**src/rtl/io_uart_timer_bridge.sv**
```systemverilog
`default_nettype none
// +--------------------------------------------------------------------------+
// | Module      : io_uart_timer_bridge (+ io_uart_timer_bridge_fifo)          |
// | Description : Memory-mapped console UART (8N1, TX/RX byte FIFOs) and a    |
// |               32-bit free-running cycle timer behind the core I/O port.   |
// | Ports       : main_clk/reset        clock, async active-high reset        |
// |               address_out_io[31:0]  access address (window on [31:8])    |
// |               data_in_io[15:0]      write data                           |
// |               control_out_io[1:0]   00 idle, 01 read, 10 write, 11 ignored|
// |               data_out_io[15:0]     registered read data                 |
// |               uart_tx / uart_rx     serial out (idle high) / serial in    |
// | Revision    : 1.0  initial release                                       |
// +--------------------------------------------------------------------------+

// Byte FIFO; i_push/i_pop arrive already qualified by the parent.
module io_uart_timer_bridge_fifo #(
    parameter int LOG2 = 4
) (
    input  logic            clk,
    input  logic            rst,
    input  logic            i_push,
    input  logic            i_pop,
    input  logic [7:0]      i_din,
    output logic [7:0]      o_dout,
    output logic [LOG2:0]   o_count
);
    localparam logic [LOG2-1:0] c_ptr_one = {{(LOG2-1){1'b0}}, 1'b1};
    localparam logic [LOG2:0]   c_cnt_one = {{LOG2{1'b0}}, 1'b1};

    logic [7:0]      r_mem [2**LOG2];
    logic [LOG2-1:0] r_wp;
    logic [LOG2-1:0] r_rp;
    logic [LOG2:0]   r_cnt;

    always_ff @(posedge clk) begin
        if (i_push) r_mem[r_wp] <= i_din;
    end

    always_ff @(posedge clk or posedge rst) begin
        if (rst) begin
            r_wp  <= '0;
            r_rp  <= '0;
            r_cnt <= '0;
        end else begin
            if (i_push) r_wp <= r_wp + c_ptr_one;
            if (i_pop)  r_rp <= r_rp + c_ptr_one;
            case ({i_push, i_pop})
                2'b10:   r_cnt <= r_cnt + c_cnt_one;
                2'b01:   r_cnt <= r_cnt - c_cnt_one;
                default: r_cnt <= r_cnt;
            endcase
        end
    end

    assign o_dout  = r_mem[r_rp];
    assign o_count = r_cnt;
endmodule

module io_uart_timer_bridge #(
    parameter logic [31:0] IO_BASE   = 32'hFFFF_FF00,
    parameter int          CLK_DIV   = 434,
    parameter int          FIFO_LOG2 = 4
) (
    input  logic        main_clk,
    input  logic        reset,
    input  logic [31:0] address_out_io,
    input  logic [15:0] data_in_io,
    input  logic [1:0]  control_out_io,
    output logic [15:0] data_out_io,
    output logic        uart_tx,
    input  logic        uart_rx
);
    localparam int                 c_div_w     = $clog2(CLK_DIV);
    localparam logic [c_div_w-1:0] c_bit_last  = c_div_w'(CLK_DIV - 1);
    localparam logic [c_div_w-1:0] c_half_last = c_div_w'(CLK_DIV / 2 - 1);
    localparam logic [c_div_w-1:0] c_div_one   = c_div_w'(1);
    localparam logic [FIFO_LOG2:0] c_fifo_full = {1'b1, {FIFO_LOG2{1'b0}}};

    localparam logic [1:0] c_st_idle  = 2'd0;
    localparam logic [1:0] c_st_start = 2'd1;
    localparam logic [1:0] c_st_data  = 2'd2;
    localparam logic [1:0] c_st_stop  = 2'd3;

    // ---------------- bus decode ----------------
    logic       w_rd, w_wr, w_hit;
    logic [7:0] w_off;
    logic       w_unused_bits;
    assign w_hit = (address_out_io[31:8] == IO_BASE[31:8]);
    assign w_rd  = w_hit && (control_out_io == 2'b01);
    assign w_wr  = w_hit && (control_out_io == 2'b10);
    assign w_off = address_out_io[7:0];
    assign w_unused_bits = &{1'b0, data_in_io[15:8]};

    // ---------------- FIFOs ----------------
    logic [7:0]         w_tx_dout, w_rx_dout;
    logic [FIFO_LOG2:0] w_tx_count, w_rx_count;
    logic               w_tx_full, w_tx_empty, w_rx_full, w_rx_empty;
    logic               w_tx_pop, w_tx_push_req, w_tx_push;
    logic               w_rx_pop, w_rx_push_req, w_rx_push;
    logic [7:0]         r_rx_sh;

    assign w_tx_full  = (w_tx_count == c_fifo_full);
    assign w_tx_empty = (w_tx_count == '0);
    assign w_rx_full  = (w_rx_count == c_fifo_full);
    assign w_rx_empty = (w_rx_count == '0);

    // A pop in the same cycle frees the slot, so a push into a full FIFO still lands.
    assign w_tx_push_req = w_wr && (w_off == 8'h00);
    assign w_tx_push     = w_tx_push_req && (!w_tx_full || w_tx_pop);
    assign w_rx_pop      = w_rd && (w_off == 8'h00) && !w_rx_empty;
    assign w_rx_push     = w_rx_push_req && (!w_rx_full || w_rx_pop);

    io_uart_timer_bridge_fifo #(.LOG2(FIFO_LOG2)) u_tx_fifo (
        .clk(main_clk), .rst(reset), .i_push(w_tx_push), .i_pop(w_tx_pop),
        .i_din(data_in_io[7:0]), .o_dout(w_tx_dout), .o_count(w_tx_count)
    );
    io_uart_timer_bridge_fifo #(.LOG2(FIFO_LOG2)) u_rx_fifo (
        .clk(main_clk), .rst(reset), .i_push(w_rx_push), .i_pop(w_rx_pop),
        .i_din(r_rx_sh), .o_dout(w_rx_dout), .o_count(w_rx_count)
    );

    // ---------------- TX shifter ----------------
    logic [1:0]         r_tx_state, w_tx_state_n;
    logic [c_div_w-1:0] r_tx_div, w_tx_div_n;
    logic [2:0]         r_tx_bit, w_tx_bit_n;
    logic [7:0]         r_tx_sh, w_tx_sh_n;
    logic               r_tx_line, w_tx_line_n;

    always_ff @(posedge main_clk or posedge reset) begin
        if (reset) begin
            r_tx_state <= c_st_idle;
            r_tx_div   <= '0;
            r_tx_bit   <= '0;
            r_tx_sh    <= '0;
            r_tx_line  <= 1'b1;
        end else begin
            r_tx_state <= w_tx_state_n;
            r_tx_div   <= w_tx_div_n;
            r_tx_bit   <= w_tx_bit_n;
            r_tx_sh    <= w_tx_sh_n;
            r_tx_line  <= w_tx_line_n;
        end
    end

    always_comb begin
        w_tx_state_n = r_tx_state;
        w_tx_div_n   = r_tx_div + c_div_one;
        w_tx_bit_n   = r_tx_bit;
        w_tx_sh_n    = r_tx_sh;
        w_tx_line_n  = r_tx_line;
        w_tx_pop     = 1'b0;
        case (r_tx_state)
            c_st_idle: begin
                w_tx_div_n = '0;
                if (!w_tx_empty) begin
                    w_tx_pop     = 1'b1;
                    w_tx_sh_n    = w_tx_dout;
                    w_tx_line_n  = 1'b0;
                    w_tx_state_n = c_st_start;
                end
            end
            c_st_start: begin
                if (r_tx_div == c_bit_last) begin
                    w_tx_div_n   = '0;
                    w_tx_bit_n   = '0;
                    w_tx_line_n  = r_tx_sh[0];
                    w_tx_state_n = c_st_data;
                end
            end
            c_st_data: begin
                if (r_tx_div == c_bit_last) begin
                    w_tx_div_n = '0;
                    if (r_tx_bit == 3'd7) begin
                        w_tx_line_n  = 1'b1;
                        w_tx_state_n = c_st_stop;
                    end else begin
                        w_tx_sh_n   = {1'b0, r_tx_sh[7:1]};
                        w_tx_line_n = r_tx_sh[1];
                        w_tx_bit_n  = r_tx_bit + 3'd1;
                    end
                end
            end
            default: begin
                // Stop bit; chain straight into the next start bit if data waits.
                if (r_tx_div == c_bit_last) begin
                    w_tx_div_n = '0;
                    if (!w_tx_empty) begin
                        w_tx_pop     = 1'b1;
                        w_tx_sh_n    = w_tx_dout;
                        w_tx_line_n  = 1'b0;
                        w_tx_state_n = c_st_start;
                    end else begin
                        w_tx_state_n = c_st_idle;
                    end
                end
            end
        endcase
    end

    assign uart_tx = r_tx_line;

    // ---------------- RX deserialiser ----------------
    logic               r_rx_s1, r_rx_s2, r_rx_d;
    logic [1:0]         r_rx_state, w_rx_state_n;
    logic [c_div_w-1:0] r_rx_div, w_rx_div_n;
    logic [2:0]         r_rx_bit, w_rx_bit_n;
    logic [7:0]         w_rx_sh_n;
    logic               w_rx_ferr;

    always_ff @(posedge main_clk or posedge reset) begin
        if (reset) begin
            r_rx_s1    <= 1'b1;
            r_rx_s2    <= 1'b1;
            r_rx_d     <= 1'b1;
            r_rx_state <= c_st_idle;
            r_rx_div   <= '0;
            r_rx_bit   <= '0;
            r_rx_sh    <= '0;
        end else begin
            r_rx_s1    <= uart_rx;
            r_rx_s2    <= r_rx_s1;
            r_rx_d     <= r_rx_s2;
            r_rx_state <= w_rx_state_n;
            r_rx_div   <= w_rx_div_n;
            r_rx_bit   <= w_rx_bit_n;
            r_rx_sh    <= w_rx_sh_n;
        end
    end

    always_comb begin
        w_rx_state_n  = r_rx_state;
        w_rx_div_n    = r_rx_div + c_div_one;
        w_rx_bit_n    = r_rx_bit;
        w_rx_sh_n     = r_rx_sh;
        w_rx_push_req = 1'b0;
        w_rx_ferr     = 1'b0;
        case (r_rx_state)
            c_st_idle: begin
                // The detect cycle is already one cycle into the start bit.
                w_rx_div_n = c_div_one;
                if (r_rx_d && !r_rx_s2) w_rx_state_n = c_st_start;
            end
            c_st_start: begin
                if (r_rx_div == c_half_last) begin
                    w_rx_div_n = '0;
                    w_rx_bit_n = '0;
                    w_rx_state_n = r_rx_s2 ? c_st_idle : c_st_data;
                end
            end
            c_st_data: begin
                if (r_rx_div == c_bit_last) begin
                    w_rx_div_n = '0;
                    w_rx_sh_n  = {r_rx_s2, r_rx_sh[7:1]};
                    if (r_rx_bit == 3'd7) w_rx_state_n = c_st_stop;
                    else                  w_rx_bit_n   = r_rx_bit + 3'd1;
                end
            end
            default: begin
                if (r_rx_div == c_bit_last) begin
                    w_rx_div_n    = '0;
                    w_rx_state_n  = c_st_idle;
                    w_rx_push_req = r_rx_s2;
                    w_rx_ferr     = !r_rx_s2;
                end
            end
        endcase
    end

    // ---------------- registers, flags, timer ----------------
    logic        r_rx_ovf, r_tx_ovf, r_ferr;
    logic [31:0] r_timer;
    logic [15:0] r_shadow, r_dout;
    logic [15:0] w_status, w_rdata;
    logic        w_w1c;

    assign w_w1c = w_wr && (w_off == 8'h02);

    always_comb begin
        w_status    = '0;
        w_status[0] = !w_rx_empty;
        w_status[1] = w_tx_full;
        w_status[2] = w_tx_empty && (r_tx_state == c_st_idle);
        w_status[3] = r_rx_ovf;
        w_status[4] = r_tx_ovf;
        w_status[5] = r_ferr;
        w_status[8 +: FIFO_LOG2+1] = w_rx_count;
    end

    always_comb begin
        w_rdata = '0;
        case (w_off)
            8'h00:   if (!w_rx_empty) w_rdata = {1'b1, 7'b0, w_rx_dout};
            8'h02:   w_rdata = w_status;
            8'h04:   w_rdata = r_timer[15:0];
            8'h06:   w_rdata = r_shadow;
            default: w_rdata = '0;
        endcase
    end

    always_ff @(posedge main_clk or posedge reset) begin
        if (reset) begin
            r_rx_ovf <= 1'b0;
            r_tx_ovf <= 1'b0;
            r_ferr   <= 1'b0;
            r_timer  <= '0;
            r_shadow <= '0;
            r_dout   <= '0;
        end else begin
            // A new event in the same cycle as a clear wins.
            r_rx_ovf <= (w_rx_push_req && w_rx_full && !w_rx_pop) ||
                        (r_rx_ovf && !(w_w1c && data_in_io[3]));
            r_tx_ovf <= (w_tx_push_req && w_tx_full && !w_tx_pop) ||
                        (r_tx_ovf && !(w_w1c && data_in_io[4]));
            r_ferr   <= w_rx_ferr || (r_ferr && !(w_w1c && data_in_io[5]));
            r_timer  <= r_timer + 32'd1;
            if (w_rd) begin
                r_dout <= w_rdata;
                if (w_off == 8'h04) r_shadow <= r_timer[31:16];
            end
        end
    end

    assign data_out_io = r_dout;
endmodule
`default_nettype wire

```
**config.mk**
```make
export PLATFORM = asap7
export DESIGN_NAME = io_uart_timer_bridge
export DESIGN_NICKNAME = d
export VERILOG_FILES = /design/src/rtl/io_uart_timer_bridge.sv
export SDC_FILE = /design/constraint.sdc
export NUM_CORES = 1
export LEC_CHECK = 0
export BUFFER_PORTS_ARGS = -buffer_cell BUFx4_ASAP7_75t_R
export CAP_MARGIN = 25
export CORE_AREA = 1 1 26.8 33.4
export CORNER = BC
export CTS_BUF_LIST = BUFx8_ASAP7_75t_R
export DETAILED_ROUTE_END_ITERATION = 12
export DIE_AREA = 0 0 27.8 34.4
export PLACE_DENSITY = 0.64
export SLEW_MARGIN = 40
export SYNTH_ARGS = -nofsm -noshare
export SYNTH_HDL_FRONTEND = slang
export SYNTH_HIERARCHICAL = 1
export SYNTH_MINIMUM_KEEP_SIZE = 0
export SYNTH_SLANG_ARGS = --single-unit
```
**constraint.sdc**
```tcl
# times in ps, capacitances in fF
create_clock -name main_clk -period 353 [get_ports main_clk]
set_input_delay 70.6 -clock main_clk [delete_from_list [all_inputs] [get_ports main_clk]]
set_output_delay 70.6 -clock main_clk [all_outputs]
set_load 0.5 [all_outputs]
```
==> results of run 1 <==
-- through the flow --
stage / cells / instance area (sq um) / setup TNS [ps] / worst slack, ps
after CTS: 2576 / 310 / 0 / 24.5
after floorplan: 2232 / 294 / 0 / 0.551
final: 2576 / 310 / 0 / 25.0
after detailed placement: 2495 / 299 / -0.444 / -0.444
after global placement: 2495 / 299 / -2.89 / -2.89
after global routing: 2576 / 310 / 0 / 14.2
-- worst max-delay path, stage by stage, from the launching register on --
cell and delay [ps]:
DFFASRHQNx1 53, NAND2x1 11, OR5x1 33, OR4x1 37
OR4x1 36, NOR2x1 17, INVx1 11, AND2x2 18
FAx1 29, AND5x1 33, AO21x1 14, XNOR2x2 21
-- per-layer routing --
layer,share of wire [%],up-vias,track usage [%]
M1,-,7197,-
M7,0,-,0
M5,1.7,0,1.25
M3,50,878,14.5
M6,0,0,0
M2,40,10369,16.9
M4,7.7,80,1.32
-- power groups by stage --
stage	logic, mW	clock network (mW)	registers, mW
after floorplan	0.0814	0	1.59
after global placement	0.114	0	1.59
after detailed placement	0.115	0	1.59
after CTS	0.115	1.39	1.54
after global routing	0.122	1.44	1.54
final	0.116	1.37	1.54
-- cell families after synthesis --
group,Yosys count
AO/OA/AOI/OAI,563
AND/OR/NAND/NOR,692
buffers and inverters,389
adder cells (fa/ha/maj),4
XOR/XNOR,46
other,3
flip-flops,397
-- sequential cells by signal, indices dropped and copies added (netlist names), 2 cells and up --
name and count:
u_rx_fifo/r_mem 128, u_tx_fifo/r_mem 128, r_timer 32, data_out_io 16
r_shadow 16, r_rx_div 9, r_tx_div 9, r_rx_sh 8
r_tx_sh 8, u_rx_fifo/o_count 5, u_tx_fifo/o_count 5, u_rx_fifo/r_rp 4
u_rx_fifo/r_wp 4, u_tx_fifo/r_rp 4, u_tx_fifo/r_wp 4, r_rx_bit 3
r_tx_bit 3, r_rx_state 2, r_tx_state 2
-- worst max path at each step --
| stage | cells after the start | startpoint | endpoint |
|---|---|---|---|
| 2_1_floorplan | 13 | address_out_io[23] | u_tx_fifo/o_count[3]$_DFFE_PP0P_ |
| 3_3_place_gp | 14 | address_out_io[23] | u_tx_fifo/o_count[3]$_DFFE_PP0P_ |
| 3_5_place_dp | 14 | address_out_io[23] | u_tx_fifo/o_count[3]$_DFFE_PP0P_ |
| 4_1_cts | 11 | r_rx_div[2]$_DFF_PP0_ | u_rx_fifo/o_count[4]$_DFFE_PP0P_ |
| 5_1_grt | 11 | r_rx_div[2]$_DFF_PP0_ | u_rx_fifo/o_count[4]$_DFFE_PP0P_ |
| 6_report | 11 | r_rx_div[2]$_DFF_PP0_ | u_rx_fifo/o_count[4]$_DFFE_PP0P_ |
-- final cells by class --
cell class | instances | share of cell area [%]
Inverter | 231 | 3.30
Timing Repair Buffer | 123 | 4.34
Sequential cell | 397 | 41.3
Clock buffer | 57 | 3.21
Tie cell | 141 | 1.99
Multi-Input combinational cell | 1305 | 42.7
Tap cell | 298 | 2.80
Clock inverter | 24 | 0.418
-- placed cells by master (no fill, tap or decap), types with 8 or more instances in the layout --
cell         count
OA21x2         205
AO21x1         113
OR2x2           16
OA222x2         12
XOR2x2          24
BUFx6f          25
OR5x1           16
DFFASRHQNx1    141
OR4x1           44
BUFx3           36
XNOR2x2         22
OAI21x1         20
NAND2x1        330
INVx1          238
OA211x2        146
BUFx8           57
AO21x2          12
OA33x2          16
AOI21x1         28
NOR2x1         117
AND2x2          26
INVx2           12
AND4x1           8
AND5x1          10
TIEHIx1        141
BUFx4           61
OR3x1           48
DFFHQNx1       256
AND3x1          59
==> flow_metrics.tcl, run 1 <==
set metrics [dict create \
    track_usage_pct 6.98 \
    holdWs_ps 9.00 \
    synth-adder-area-share_pct 0.258 \
    clock_sinks 397 \
    crit_type "reg -> reg" \
    tightest_slew_ps 145 \
    synth_comb_area_leader "simple AND/OR/NAND/NOR gates" \
    clk_pin_slew_ps 13 \
    cts_setup_buffers 0 \
    multi_input_area_sq_um 132 \
    drtPass1Iterations 4 \
    place.detailed.hpwl_mm 3.73 \
    p_leak_nw 206 \
    max_freq_ghz 3.05 \
    synth_area_per_cell_sq_um 0.138 \
    cp_max_fo 5 \
    r2r_slack_ps 25 \
    die_y_um 34.4 \
    grt.overflow.total 0 \
    cts_buffer_depth 3 \
    hold_buffers 0 \
    synth_flop_cell "DFFHQNx1" \
    grt_pass1_vias 17051 \
    synthTopCellsByArea "DFFHQNx1, DFFASRHQNx1, NAND2x1" \
    period_minus_slack_ps 328 \
    postSynth.asyncResetShare_pct 35.5 \
    nets 2300 \
    p_total_mw 3.02 \
    yosysMostFrequentCell "NAND2x1" \
    min_delay_path_depth 1 \
    synth_xor_area_share_pct 2.56 \
    ys_seq_area_share_pct 44.5 \
    cp_data_required_time_ps 405 \
    clock_latency_ps 67 \
    rr_startpoint "r_rx_div[2]$_DFF_PP0_" \
    root_buffer "BUFx8" \
    seqPwrFrac_pct 51.0 \
    finish.utilization_pct 37.5 \
    post_synth_num_cell_types 45 \
    start_util_pct 34.8 \
    r2r_cells 11 \
    cts_resized 0 \
    cts_tree "done" \
    cts_buffers 45 \
    rows 119 \
    worstHoldStart "uart_rx" \
    routed_via_density 7.19 \
    io_buffers 61 \
    drive_above_1_share_pct 30.4 \
    die-width_um 27.8 \
    p_per_area_nw_per_um2 9740 \
    clkPwrFrac_pct 45.2 \
    min_to "r_rx_s1$_DFF_PP1_" \
    ant_nets 0 \
    ioPinCount 70 \
    place_congestion 0.566 \
    drcViolationCount 0 \
    hold_viol 0 \
    synth_top_cell_by_area "DFFHQNx1" \
    finalSetupViolCount 0 \
    synth_area_sq_um 288 \
    finalClockSkew_ps 6.03 \
    synth-warning-count 34 \
    drt_iter0_drc 513 \
    synth_compound_area_share_pct 21.0 \
    die-area_sq_um 956 \
    status "finished clean" \
    wl_m4_um 435 \
    critical_path_arrival_ps 380 \
    final_max_slew_viol_count 0 \
    end_kind "flop" \
    vdd_ir_drop_max_mv 3.52 \
    antenna_cells 0 \
    grt_start_max_net_pins 84 \
    rsz0062_at_grt "false" \
    hold_path_class "in -> reg" \
    reg2reg_to "u_rx_fifo/o_count[4]$_DFFE_PP0P_" \
    yosys.area_share.simple_pct 22.1 \
    max-slew-margin-rel_pct 54.8 \
    drt-total-wl_mm 5.63 \
    synth_seq_cells 397 \
    core_sq_um 828 \
    syn-instance-count 2094 \
    wl_m2_mm 2.28 \
    synth_top_cells_by_count "NAND2x1, DFFHQNx1, INVx1, OA21x2, OA211x2" \
    fin_crit_sh_pct 92.9 \
    p_switching_uw 703 \
    m3_length_mm 2.81 \
    synth.top_cell.area_share_pct 25.9 \
    switching_share_pct 23.2 \
    power_frac_comb_pct 3.8 \
    cts_max_level 2 \
    drv_cap 0 \
    seqCellArea_sq_um 128 \
    power.internal_mw 2.32 \
    fillCellCount 3848 \
    area_growth_pct 7.72 \
    wl_per_cell_um 2.18 \
    startpoint_type "flop" \
    grt_pass1_wl_mm 8.84 \
    num_vias 18524 \
]
No activity file was read; power rests on OpenSTA's default activity.
==> run 2: changes to the inputs <==
- CORE_AREA: 1 1 26.8 33.4 -> 0.8 0.8 26.6 33.2
- DIE_AREA: 0 0 27.8 34.4 -> 0 0 27.4 34
- PLACE_DENSITY: 0.64 -> 0.62
- clock period: 353 -> 350 ps (I/O delays scaled with it)
==> run 2 against run 1 <==
Effect of this change:
- critical path depth stayed put
- utilization increased by 0.10 points
- design area rose by 0.27%
- sequential power about the same
- combinational power hardly changed
- worst setup slack lost 7.4 ps
- critical endpoint unchanged
- clock power barely moved
==> flow_metrics.tcl, run 2 (same netlist as run 1, synthesis figures left out) <==
set metrics [dict create \
    track_usage_pct 7.18 \
    place_inst 2501 \
    antenna_cells 0 \
    end_kind "flop" \
    clk_pin_slew_ps 12 \
    cts_tree "done" \
    min_delay_path_depth 2 \
    drt-total-wl_mm 5.63 \
    dp_slack_ps -18.2 \
    drive_above_1_share_pct 30.3 \
    io_buffers 61 \
    drtPass1Iterations 4 \
    ant_nets 0 \
    routed_via_density 7.14 \
    status "finished clean" \
    stdcell_area_sq_um 311 \
    place_congestion 0.564 \
    clock_latency_ps 67 \
    grt_pass1_vias 16851 \
    holdWs_ps 19.1 \
    cts_resized 0 \
    rows 119 \
    grt.overflow.total 0 \
    p_per_area_nw_per_um2 9790 \
    place.detailed.hpwl_mm 3.75 \
    grt_start_max_net_pins 84 \
    finalClockSkew_ps 5.89 \
    timing.final.ws_setup_ps 17.6 \
    cts_max_level 2 \
    die-area_sq_um 932 \
    grt_pass1_wl_mm 8.81 \
    final_cell_mix "NAND2x1, DFFHQNx1, INVx1" \
    drv_cap 0 \
    vdd_ir_drop_max_mv 4.11 \
    period_minus_slack_ps 332 \
    wl_per_cell_um 2.18 \
    startpoint_type "flop" \
    critical_path_arrival_ps 384 \
    final_max_slew_viol_count 0 \
    cp_data_required_time_ps 402 \
    nets 2310 \
    cts_buffers 48 \
    crit_type "reg -> reg" \
    max_freq_ghz 3.01 \
    drcViolationCount 0 \
    finalSetupViolCount 0 \
    reg_top3 "u_rx_fifo/r_mem: 128 flops, u_tx_fifo/r_mem: 128 flops, r_timer: 32 flops" \
    start_util_pct 34.8 \
    fin_crit_sh_pct 95.0 \
    die_y_um 34 \
    die-width_um 27.4 \
    cp_max_fo 5 \
    hold_viol 0 \
    core_sq_um 828 \
    num_vias 18463 \
    rsz0062_at_grt "false" \
    max-slew-margin-rel_pct 54.0 \
    final_common_cell "NAND2x1" \
    clock_sinks 397 \
    ioPinCount 70 \
    drt_iter0_drc 456 \
    hold_path_class "in -> reg" \
    p_leak_nw 207 \
    tightest_slew_ps 147 \
    area_growth_pct 8.02 \
    root_buffer "BUFx8" \
    post_dp_cell_area_sq_um 300 \
    fin_cells 2586 \
    cts_buffer_depth 3 \
    r2r_cells 11 \
]
[run 2: final cells by class]
cell class                 count  area, sq um
sequential                   397          128
inverter                     231         10.2
tap                          298         8.69
tie                          141         6.17
clock buffer                  56         9.80
clock inverter                28         1.44
multi-input combinational   1305          133
timing repair buffer         130         14.2
fill                        3850          516
[run 2: through the flow]
| step | util [%] | power [mW] | setup TNS (ps) |
|---|---|---|---|
| after floorplan | - | 1.68 | 0 |
| after global placement | 36.2 | 1.72 | -18.9 |
| after detailed placement | 36.2 | 1.72 | -21.4 |
| after CTS | 37.6 | 3.07 | 0 |
| after global routing | 37.6 | 3.13 | 0 |
| final | 37.6 | 3.05 | 0 |
[run 2: power breakdown]
part           internal, mW  total, mW  switching [mW]
Combinational        0.0500      0.118          0.0679
Sequential             1.54       1.56          0.0149
Clock                 0.741       1.37           0.631
Total                  2.33       3.05           0.714
[run 2: final timing paths]
check / start / end / slack [ps]
max: r_rx_div[2]$_DFF_PP0_ / u_rx_fifo/o_count[4]$_DFFE_PP0P_ / 18
min: uart_rx / r_rx_s1$_DFF_PP1_ / 19
max reg2reg: r_rx_div[2]$_DFF_PP0_ / u_rx_fifo/o_count[4]$_DFFE_PP0P_ / 18
min reg2reg: r_rx_s1$_DFF_PP1_ / r_rx_s2$_DFF_PP1_ / 32
max in group asynchronous: reset / r_tx_sh[2]$_DFFE_PP0P_ / 236
min in group asynchronous: reset / u_rx_fifo/r_rp[0]$_DFFE_PP0P_ / 29
[run 2: worst max-delay path, stage by stage (launching register included)]
cell and delay [ps]:
DFFASRHQNx1 53, NAND2x1 11, OR5x1 33, OR4x1 38, OR4x1 38, NOR2x1 17, INVx1 11, AND2x2 18
FAx1 27, AND5x1 33, AO21x1 13, XNOR2x2 21
[run 2: layer usage]
layer	wire length, um	global-route usage [%]	vias to the layer above
M1	-	-	7216
M2	2290	16.9	10399
M3	2840	15.0	769
M4	389	1.56	79
M5	116	1.39	0
M6	0	0	0
M7	0	0	-
[run 2: timing repair]
item / CTS / global route
setup buffers: 0 / 0
hold buffers: 0 / 1
hold endpoints to repair: 0 / 1
